===== config.mk =====
export PLATFORM = ihp-sg13g2
export DESIGN_NAME = pipe_ctrl
export DESIGN_NICKNAME = d
export VERILOG_FILES = /design/src/rtl/pipe_ctrl_pkg.sv /design/src/rtl/md_busy_cnt.sv /design/src/rtl/pipe_ctrl.sv
export SDC_FILE = /design/constraint.sdc
export NUM_CORES = 1
export LEC_CHECK = 0
export BUFFER_PORTS_ARGS = -buffer_cell sg13g2_buf_4
export CORE_AREA = 30 30 93 96
export DETAILED_ROUTE_END_ITERATION = 10
export DIE_AREA = 0 0 123 126
export GPL_TIMING_DRIVEN = 1
export SLEW_MARGIN = 30
export SYNTH_ARGS = -nofsm -noshare
export SYNTH_HDL_FRONTEND = slang
export SYNTH_SLANG_ARGS = --single-unit

===== constraint.sdc =====
create_clock -name vclk -period 1.5
set_input_delay 0.15 -clock vclk [all_inputs]
set_output_delay 0.15 -clock vclk [all_outputs]
set_load 0.01 [all_outputs]

===== src/rtl/pipe_ctrl_pkg.sv =====
// pipe_ctrl_pkg: shared FSM encoding, MDU latency defaults and exception vector for pipe_ctrl.
package pipe_ctrl_pkg;

    typedef enum logic [1:0] {
        RUN       = 2'd0,
        MD_BUSY   = 2'd1,
        EXC_FLUSH = 2'd2
    } state_t;

    localparam int MULT_CYC_DEF = 5;
    localparam int DIV_CYC_DEF  = 10;
    localparam logic [31:0] EXC_VEC = 32'h0000_4180;

    function automatic int cnt_w(input int a, input int b);
        return $clog2((a > b ? a : b) + 1);
    endfunction

endpackage


===== src/rtl/md_busy_cnt.sv =====
// md_busy_cnt: multiply/divide busy counter; loads the op latency, counts down to zero and holds there.
module md_busy_cnt
    import pipe_ctrl_pkg::*;
#(
    parameter int MULT_CYC = MULT_CYC_DEF,
    parameter int DIV_CYC  = DIV_CYC_DEF,
    parameter int W        = cnt_w(MULT_CYC, DIV_CYC)
) (
    input  logic         clk,
    input  logic         rst,
    input  logic         load,
    input  logic         isdiv,
    output logic [W-1:0] cnt,
    output logic         busy
);

    assign busy = |cnt;

    always_ff @(posedge clk or posedge rst) begin
        if (rst)
            cnt <= '0;
        else if (load)
            cnt <= isdiv ? W'(DIV_CYC) : W'(MULT_CYC);
        else if (busy)
            cnt <= cnt - 1'b1;
    end

endmodule


===== src/rtl/pipe_ctrl.sv =====
// pipe_ctrl: pipeline hazard/flush controller (load-use stall, exception/eret flush to EXC_VEC/EPC).
// Define PIPE_CTRL_MDU_STALL_EN to add the MD_BUSY state and multiply/divide busy stalls.
module pipe_ctrl
    import pipe_ctrl_pkg::*;
#(
    parameter int MULT_CYC = MULT_CYC_DEF,
    parameter int DIV_CYC  = DIV_CYC_DEF
) (
    input  logic       clk,
    input  logic       rst,
    input  logic [4:0] rsD,
    input  logic [4:0] rtD,
    input  logic       useRsD,
    input  logic       useRtD,
    input  logic [4:0] waE,
    input  logic       memReadE,
    input  logic       md_startE,
    input  logic       md_isdivE,
    input  logic       md_useD,
    input  logic       excReqM,
    input  logic       eretM,
    output logic       stallF,
    output logic       stallD,
    output logic       clrE,
    output logic       DEMWclr,
    output logic       pcSelExc,
    output logic       pcSelEpc
);

    localparam int CW = cnt_w(MULT_CYC, DIV_CYC);

    state_t state, state_nxt;
    logic   exc, eret, flush, lu, md_stall, stall;

    assign exc   = excReqM;
    assign eret  = eretM && !excReqM;
    assign flush = exc || eret;
    assign lu    = memReadE && waE != 5'd0 && ((useRsD && rsD == waE) || (useRtD && rtD == waE));

`ifdef PIPE_CTRL_MDU_STALL_EN
    logic          accept, busy;
    logic [CW-1:0] cnt;
    logic          unused_ok;

    // A start alongside a flush belongs to an instruction being squashed.
    assign accept    = md_startE && state != MD_BUSY && !flush;
    assign md_stall  = md_useD && (state == MD_BUSY || md_startE);
    assign unused_ok = ^{EXC_VEC};

    md_busy_cnt #(
        .MULT_CYC (MULT_CYC),
        .DIV_CYC  (DIV_CYC),
        .W        (CW)
    ) u_cnt (
        .clk   (clk),
        .rst   (rst),
        .load  (accept),
        .isdiv (md_isdivE),
        .cnt   (cnt),
        .busy  (busy)
    );

    always_comb begin
        state_nxt = flush ? EXC_FLUSH : (accept || (busy && cnt != CW'(1))) ? MD_BUSY : RUN;
    end
`else
    logic unused_ok;

    assign md_stall  = 1'b0;
    assign unused_ok = ^{md_startE, md_isdivE, md_useD, EXC_VEC, state, CW > 0};

    always_comb begin
        state_nxt = flush ? EXC_FLUSH : RUN;
    end
`endif

    always_ff @(posedge clk or posedge rst) begin
        if (rst)
            state <= RUN;
        else
            state <= state_nxt;
    end

    always_comb begin
        stall    = !rst && !flush && (md_stall || lu);
        stallF   = stall;
        stallD   = stall;
        clrE     = stall;
        DEMWclr  = !rst && flush;
        pcSelExc = !rst && exc;
        pcSelEpc = !rst && eret;
    end

endmodule


# == After elaboration in Yosys (flattened, before gate mapping) ==
# Index checks and enable logic that the tools add are counted.
# totals
ramBits,0
inputBits,25
latch_bits,0
mem_bits_ro,0
elab_cells,18
ff_bits,0
mem_count,0
output_inout_bits,6
# classes
n_mux,0
mul,0
n_reduce_logical,16
div,0
bitwise,0
n_addsub,0
shifts,0
order_cmp,0
n_eq_ne,2
# ops
cell,n
$eq A5 B5 Y1,2
$logic_and A1 B1 Y1,10
$reduce_bool A5 Y1,1
$logic_not A1 Y1,3
$logic_or A1 B1 Y1,2

# == Longest topological paths before layout ==
# Gate-level depths: netlist of the first run.
# logic_depth
word_depth,6
mapped_depth,5
ltp_nobuf,4

# == Least setup slack after synthesis of the first run ==
# Ideal clock, no wire load.
# synth_path
path_type,input to output
start,in rtD[0]
end,out stallD
setup_slack_ns,0.468
path_stages,5
n_path_buf,1
required_time_ns,1.350
t_arrival_ns,0.882
path_cell_list,xor2_1 -> nor4_1 -> nand3_1 -> a221oi_1 -> buf_1
# synth_via
elab_chain_cells,5
# synth_rtl
element,line_no,text
"start, declared",pipe_ctrl.sv:12,"input logic [4:0] rtD,"
$eq A5 B5 Y1,pipe_ctrl.sv:38,assign lu = memReadE && waE != 5'd0 && ((useRsD && rsD == waE) || (useRtD && rtD == waE));
$logic_and A1 B1 Y1,pipe_ctrl.sv:38,
$logic_or A1 B1 Y1,pipe_ctrl.sv:38,
$logic_and A1 B1 Y1,pipe_ctrl.sv:38,
$logic_and A1 B1 Y1,pipe_ctrl.sv:85,stall = !rst && !flush && (md_stall || lu);
"end, declared",pipe_ctrl.sv:23,"output logic stallD,"
# No other way between the ends.

# == Final worst setup path of the first run ==
# layout_path
start,in waE[3]
end,out stallF
# layout_via
elab_chain_cells,5
elab_cells_between_ends,9
cone_classes,2 x eq/ne; 7 x reduce/logical
# layout_rtl
element,line_no,text
"start, declared",pipe_ctrl.sv:15,"input logic [4:0] waE,"
$eq A5 B5 Y1,pipe_ctrl.sv:38,
$logic_and A1 B1 Y1,pipe_ctrl.sv:38,
$logic_or A1 B1 Y1,pipe_ctrl.sv:38,
$logic_and A1 B1 Y1 *,pipe_ctrl.sv:38,
$logic_and A1 B1 Y1 *,pipe_ctrl.sv:85,
"end, declared",pipe_ctrl.sv:22,"output logic stallF,"
# Every way passes the cells marked *; elsewhere a longest branch is shown, timed or not.

==> impl_metrics.yaml, run 1 <==
power:
  ir_drop_mv: 0.366
  power.density_mw_per_mm2: 90.9
  switching_power_mw: 0.0186
  power.total_mw: 0.0600
  p_leak_nw: 213
  pwr-share-comb_pct: 99.7
  p_comb_mw: 0.0598
  switching_share_pct: 31.1
  sequentialPowerShare_pct: 0
  p_int_mw: 0.0411
  p_seq_mw: 0
  power_leader: "combinational logic"
drt:
  drtAntennaViolNets: 0
  drt-wirelength-per-cell_um: 34.0
  dr.pass1.iters: 1
  via_per_inst: 4.72
  vias: 236
  drcViolationCount: 0
  totalWireLength_um: 1700
  drt_iter0_markers: 0
layout:
  final_common_cell: "buf_4"
  syn_to_final_growth_pct: 133
  final_nets: 77
  fillerInstances: 305
  layout-drive-gt1-share_pct: 54.0
  seq_area_sq_um: 0
  antenna-diode-count: 0
  multi_input_area_sq_um: 263
  n_clock_buffer: 0
  flops_and_latches: 0
  mostFrequentLayoutCells: "buf_4, xor2_1, nor4_1, nor2_1"
setup_path:
  path_max_fanout: 3
  path_cells: "buf_4 -> xor2_1 -> nor4_1 -> nand3_1 -> a221oi_1 -> buf_4"
  slowest_delay_ns: 0.28
  cp-end-kind: "output port"
  cp-start-kind: "input port"
  critPathSlowestCell: "a221oi_1"
  path_buf_inv: 2
  path_depth: 6
  cp.arrival_ns: 1.08
  worstPathRequired_ns: 1.35
  crit_path_frequent_cell: "buf_4"
  critPathTopFamily: "simple AND/OR/NAND/NOR gates"
  worst-setup-path-type: "input port to output port"
status:
  status: "complete, no violations"
synthesis:
  syn_area_per_cell_sq_um: 11.3
  ys_seq_area_share_pct: 0
  synth_nets: 50
  yosys_warnings: 0
  ys_types: 11
  synthesis.area_sq_um: 283
  syn_inst: 25
sta:
  timing.fmax_ghz: 0.816
  setup_violations: 0
  maxSlewHeadroom_pct: 89.4
  drv_fanout: 0
  rsz0062_at_grt: "no"
  layout_min_cycle_time_ns: 1.23
  tightest_slew_ns: 0.266
  period_share_pct: 81.7
  final.setup.tns_ns: 0
  hold_viol: 0
  slew_viol_final: 0
floorplan:
  row_count: 17
  nWellTaps: 0
  die-area_sq_mm: 0.0155
  start_util_pct: 7.06
  dieHeight_um: 126
  ios: 31
  die_x_um: 123
  coreArea_sq_mm: 0.00401
grt:
  grt_max_degree: 4
  grt_pass1_vias: 284
  grt_first_pass_wirelength_um: 2380
  grt_antenna_before_repair: 0
  grt.total_usage_pct: 1.48
  gr-total-overflow: 0
place:
  post-dp-hpwl_um: 1650
  port_buffers: 27
  gp_congestion: 0.593
min_path:
  hold_end: "DEMWclr"
  holdCritStartpoint: "rst"
  holdPathStages: 3
  min_path_type: "input port to output port"
cts:
  cts_setup_buffers: 0
  cts.repair.resized: 0
  hold_buffers: 0
job:
  max_cap_violations: 0
==> synth_stat cells <==
library cell	count	area, sq um
xor2_1	8	116
nor2_1	3	21.8
nor4_1	3	32.7
buf_1	2	14.5
nand3_1	2	18.1
xnor2_1	2	29.0
a221oi_1	1	14.5
and2_1	1	9.07
inv_1	1	5.44
nand3b_1	1	12.7
nor2b_1	1	9.07
==> worst max-delay path by stage <==
stage           start     end  slack [ns]
4_1_cts        waE[3]    clrE        0.27
3_5_place_dp   waE[3]    clrE        0.27
3_3_place_gp   waE[3]  stallD        0.30
2_1_floorplan  rtD[0]  stallD        0.47
6_report       waE[3]  stallF        0.27
5_1_grt        waE[3]  stallD        0.18
==> per-layer routing <==
layer   vias up  wire (um)  global-route usage (%)
Metal4        0          2                       0
Metal5        -          0                       0
Metal1      134          -                       -
Metal2      100        362                    1.49
Metal3        2       1330                    4.05
==> cell families (layout without fill, tap and decap cells) <==
family          count (synthesis)  count (layout)  share of synthesized area (%)
compound gates                  1               1                           5.13
simple gates                   11              11                           36.5
xor+xnor                       10              10                           51.3
buf+inv                         3              28                           7.05
==> worst min-delay path: cells and delay by family <==
kind                   cells  cell delay, ns
buffers and inverters      2            0.15
AND/OR/NAND/NOR            1            0.04
==> power by group through the flow <==
stage	Sequential [mW]	Combinational [mW]	Clock (mW)
5_1_grt	0	0.0643	0
2_1_floorplan	0	0.0176	0
4_1_cts	0	0.0604	0
3_5_place_dp	0	0.0602	0
3_3_place_gp	0	0.0588	0
==> stage by stage <==
stage	hold WS (ns)	setup slack, ns	std cells	cell area, sq um	utilization [%]
6_report	0.487	0.275	50	660	16.5
5_1_grt	0.496	0.183	50	660	16.5
4_1_cts	0.492	0.272	50	660	16.5
3_5_place_dp	0.492	0.274	50	660	16.5
3_3_place_gp	0.480	0.302	50	660	16.5
2_1_floorplan	0.335	0.468	25	283	-
==> layout make-up <==
cell class / count / share of cell area (%)
inverter: 1 / 0.824
multi-input combinational: 22 / 39.8
timing repair buffer: 27 / 59.3
Note: power is estimated with default switching activity, not from simulation.
==> inputs of run 2 (changes only) <==
Settings changed: ABC_AREA from default to 1.
Clock period 1.5 ns to 1.17 ns, I/O delays scaled along.
==> impl_metrics.yaml, run 2 <==
status:
  status: "complete, no violations"
sta:
  drv_fanout: 0
  layout_min_cycle_time_ns: 0.872
  final.setup.tns_ns: 0
  hold_viol: 0
  setup_slack_ns: 0.298
  holdWs_ns: 0.417
  maxSlewHeadroom_pct: 93.6
  slew_viol_final: 0
  period_share_pct: 74.5
  timing.fmax_ghz: 1.15
  rsz0062_at_grt: "no"
  tightest_slew_ns: 0.161
  setup_violations: 0
setup_path:
  worst-setup-path-type: "input port to output port"
  cp.arrival_ns: 0.75
  cp-start-kind: "input port"
  cp-end-kind: "output port"
  path_max_fanout: 3
  worstPathRequired_ns: 1.05
floorplan:
  ios: 31
  dieHeight_um: 126
  start_util_pct: 9.64
  row_count: 17
  die-area_sq_mm: 0.0155
  die_x_um: 123
  nWellTaps: 0
  coreArea_sq_mm: 0.00401
power:
  p_int_mw: 0.0563
  power.density_mw_per_mm2: 116
  p_leak_nw: 208
  ir_drop_mv: 0.437
  switching_power_mw: 0.0322
  p_comb_mw: 0.0885
  p_seq_mw: 0
  sequentialPowerShare_pct: 0
  pwr-share-comb_pct: 99.8
  power_leader: "combinational logic"
  switching_share_pct: 36.3
cts:
  cts_setup_buffers: 0
  hold_buffers: 0
  cts.repair.resized: 0
layout:
  n_clock_buffer: 0
  syn_to_final_growth_pct: 97.7
  mostFrequentLayoutCells: "buf_4, xor2_1, nor2_1"
  antenna-diode-count: 0
  fin_cells: 65
  flops_and_latches: 0
  layout-drive-gt1-share_pct: 58.5
  seq_area_sq_um: 0
  final_common_cell: "buf_4"
  final_nets: 92
drt:
  wl_metal2_um: 1010
  metal3_length_um: 757
  drt_iter0_markers: 19
  via_per_inst: 4.55
  drcViolationCount: 0
  vias: 296
  drt-wirelength-per-cell_um: 27.2
  totalWireLength_um: 1770
  drtAntennaViolNets: 0
  route.metal4.wl_um: 3
  dr.pass1.iters: 4
grt:
  grt_max_degree: 5
  grt_first_pass_wirelength_um: 2490
  grt_pass1_vias: 334
  grt.total_usage_pct: 1.51
  gr-total-overflow: 0
  grt_antenna_before_repair: 0
synthesis:
  yosysMostFrequentCell: "xor2_1"
  ys_seq_area_share_pct: 0
  synth_top_cell_area_share_pct: 26.3
  syn_inst: 40
  yosys_warnings: 0
  synthesis.area_sq_um: 386
  synth_nets: 65
  ys_types: 14
  syn_area_per_cell_sq_um: 9.66
  synth.largest_area_cell: "xor2_1"
  ys_top_cells_by_count: "xor2_1, nor2_1, nand2_2, nand3_1"
  ys_top_cells_by_area: "xor2_1, nand2_2, nand3_1, nor2_1, nor3_1"
place:
  place_inst: 65
  post-dp-hpwl_um: 1700
  pre_cts_ws_ns: 0.287
  gp_congestion: 0.555
  port_buffers: 27
min_path:
  min_path_type: "input port to output port"
job:
  max_cap_violations: 0
[run 2: cell types whose count changed in the layout (fill, tap and decap cells not counted), moves of 3 or more]
cell,change
nand2_2,+4
inv_2,+3
nand2_1,+3
nor3_1,+3
nor4_1,-3
[run 2: layout make-up]
cell class                 instances  area [sq um]
inverter                           6          43.5
timing repair buffer              27           392
fill                             301          3250
multi-input combinational         32           328
[run 2: through the flow]
step | area, sq um | total power, mW | utilization [%]
after CTS | 764 | 0.0893 | 19.0
after global routing | 764 | 0.0961 | 19.0
final | 764 | 0.0887 | 19.0
after floorplan | 386 | 0.0323 | -
after global placement | 764 | 0.0875 | 19.0
after detailed placement | 764 | 0.0890 | 19.0
[run 2: kinds of logic after synthesis]
| group | synth area share [%] |
|---|---|
| and+or+nand+nor | 54.0 |
| buffers and inverters | 15.0 |
| AOI/OAI and AO/OA | 4.69 |
| xor gates and xnor gates | 26.3 |
[run 2: final timing paths]
path,slack (ns),from,cells after the start,to
worst max-delay path,0.30,rtD[2],8,stallF
worst min-delay path,0.42,rst,3,pcSelExc
[run 2: power by group through the flow]
| stage | Clock, mW | Sequential [mW] | Combinational (mW) |
|---|---|---|---|
| after CTS | 0 | 0 | 0.0893 |
| after global placement | 0 | 0 | 0.0875 |
| after global routing | 0 | 0 | 0.0961 |
| after floorplan | 0 | 0 | 0.0323 |
| after detailed placement | 0 | 0 | 0.0890 |
[run 2: critical path, stage by stage]
cell,delay [ns]
buf_4,0.07
inv_2,0.03
nand2_1,0.03
nand2_1,0.04
nor2_1,0.06
nand3_1,0.10
a21oi_1,0.16
buf_4,0.15
[run 2: layer usage]
| layer | global-route usage [%] | up-vias | share of wire (%) |
|---|---|---|---|
| Metal1 | - | 174 | - |
| Metal4 | 0 | 0 | 0.17 |
| Metal5 | 0 | - | 0 |
| Metal3 | 2.43 | 2 | 43 |
| Metal2 | 3.76 | 120 | 57 |
==> inputs of run 3 (changes only) <==
Clock period 1.17 ns to 0.9 ns, I/O delays scaled along.
==> impl_metrics.yaml, run 3 (synthesis gave the netlist of run 2 again) <==
floorplan:
  ios: 31
  row_count: 17
  coreArea_sq_mm: 0.00401
  dieHeight_um: 126
  die_x_um: 123
  start_util_pct: 9.64
  nWellTaps: 0
  die-area_sq_mm: 0.0155
layout:
  final_nets: 92
  antenna-diode-count: 0
  mostFrequentLayoutCells: "buf_4, xor2_1, nor2_1"
  fin_cells: 65
  syn_to_final_growth_pct: 99.1
  layout-drive-gt1-share_pct: 60.0
  n_clock_buffer: 0
  final_common_cell: "buf_4"
  seq_area_sq_um: 0
  fin_util_pct: 19.2
  flops_and_latches: 0
sta:
  timing.fmax_ghz: 1.31
  final.setup.tns_ns: 0
  drv_fanout: 0
  tightest_slew_ns: 0.109
  period_share_pct: 85.0
  slew_viol_final: 0
  hold_viol: 0
  setup_violations: 0
  rsz0062_at_grt: "no"
  layout_min_cycle_time_ns: 0.765
  setup_slack_ns: 0.135
  maxSlewHeadroom_pct: 95.6
grt:
  grt.total_usage_pct: 1.51
  grt_antenna_before_repair: 0
  grt_first_pass_wirelength_um: 2490
  grt_pass1_vias: 334
  gr-total-overflow: 0
  grt_max_degree: 5
cts:
  cts_setup_buffers: 0
  hold_buffers: 0
  cts.repair.resized: 0
drt:
  route.metal4.wl_um: 4
  dr.pass1.iters: 4
  drcViolationCount: 0
  metal3_length_um: 751
  wl_metal2_um: 1020
  vias: 297
  via_per_inst: 4.57
  drtAntennaViolNets: 0
  totalWireLength_um: 1770
  drt-wirelength-per-cell_um: 27.3
  drt_iter0_markers: 18
setup_path:
  path_max_fanout: 3
  worstPathRequired_ns: 0.81
  critPathSlowestCell: "a21oi_2"
  cp-start-kind: "input port"
  cp-end-kind: "output port"
  slowest_delay_ns: 0.12
  worst-setup-path-type: "input port to output port"
  cp.arrival_ns: 0.67
  path_cells: "buf_4 -> inv_2 -> nand2_1 -> nand2_1 -> nor2_1 -> nand3_1 -> a21oi_2 -> buf_4"
power:
  sequentialPowerShare_pct: 0
  switching_share_pct: 36.4
  pwr-share-comb_pct: 99.8
  p_comb_mw: 0.115
  power.density_mw_per_mm2: 150
  switching_power_mw: 0.0421
  ir_drop_mv: 0.568
  p_int_mw: 0.0732
  power_leader: "combinational logic"
  p_seq_mw: 0
  p_leak_nw: 208
status:
  status: "complete, no violations"
job:
  max_cap_violations: 0
place:
  port_buffers: 27
  place_inst: 65
  post-dp-hpwl_um: 1700
  pre_cts_ws_ns: 0.0708
  gp_congestion: 0.555
min_path:
  min_path_type: "input port to output port"
## run 3: changes by cell type in the layout (fill, tap and decap cells not counted)
cell	previous run	this run
a21oi_1	2	1
a21oi_2	0	1
## run 3: critical path, delay by kind of cell
kind            cells  cell delay, ns
buf+inv             3            0.22
simple gates        4            0.24
compound gates      1            0.12
## run 3: power groups by stage
stage                     Combinational (mW)  Clock (mW)  Sequential [mW]
after floorplan                       0.0420           0                0
after global placement                 0.114           0                0
after detailed placement               0.116           0                0
after CTS                              0.116           0                0
after global routing                   0.125           0                0
## run 3: per-stage QoR
step / instance area (sq um) / hold WS [ns] / total power, mW
after global routing: 769 / 0.376 / 0.125
after CTS: 764 / 0.366 / 0.116
after floorplan: 386 / 0.215 / 0.0420
after detailed placement: 764 / 0.366 / 0.116
final: 769 / 0.362 / 0.116
after global placement: 764 / 0.359 / 0.114
## run 3: metal layers
layer / vias up / track usage (%) / part of all wire, %
Metal3: 2 / 2.43 / 42
Metal2: 121 / 3.76 / 57
Metal1: 174 / - / -
Metal5: - / 0 / 0
Metal4: 0 / 0 / 0.23
## run 3: final timing paths
kind / startpoint / end / slack, ns / depth (start not counted)
worst max-delay path: rtD[2] / clrE / 0.14 / 8
worst min-delay path: rst / pcSelExc / 0.36 / 3
## run 3: final cells by class
cell class / count / area, sq um
timing repair buffer: 27 / 392
multi-input combinational: 32 / 334
fill: 299 / 3240
inverter: 6 / 43.5
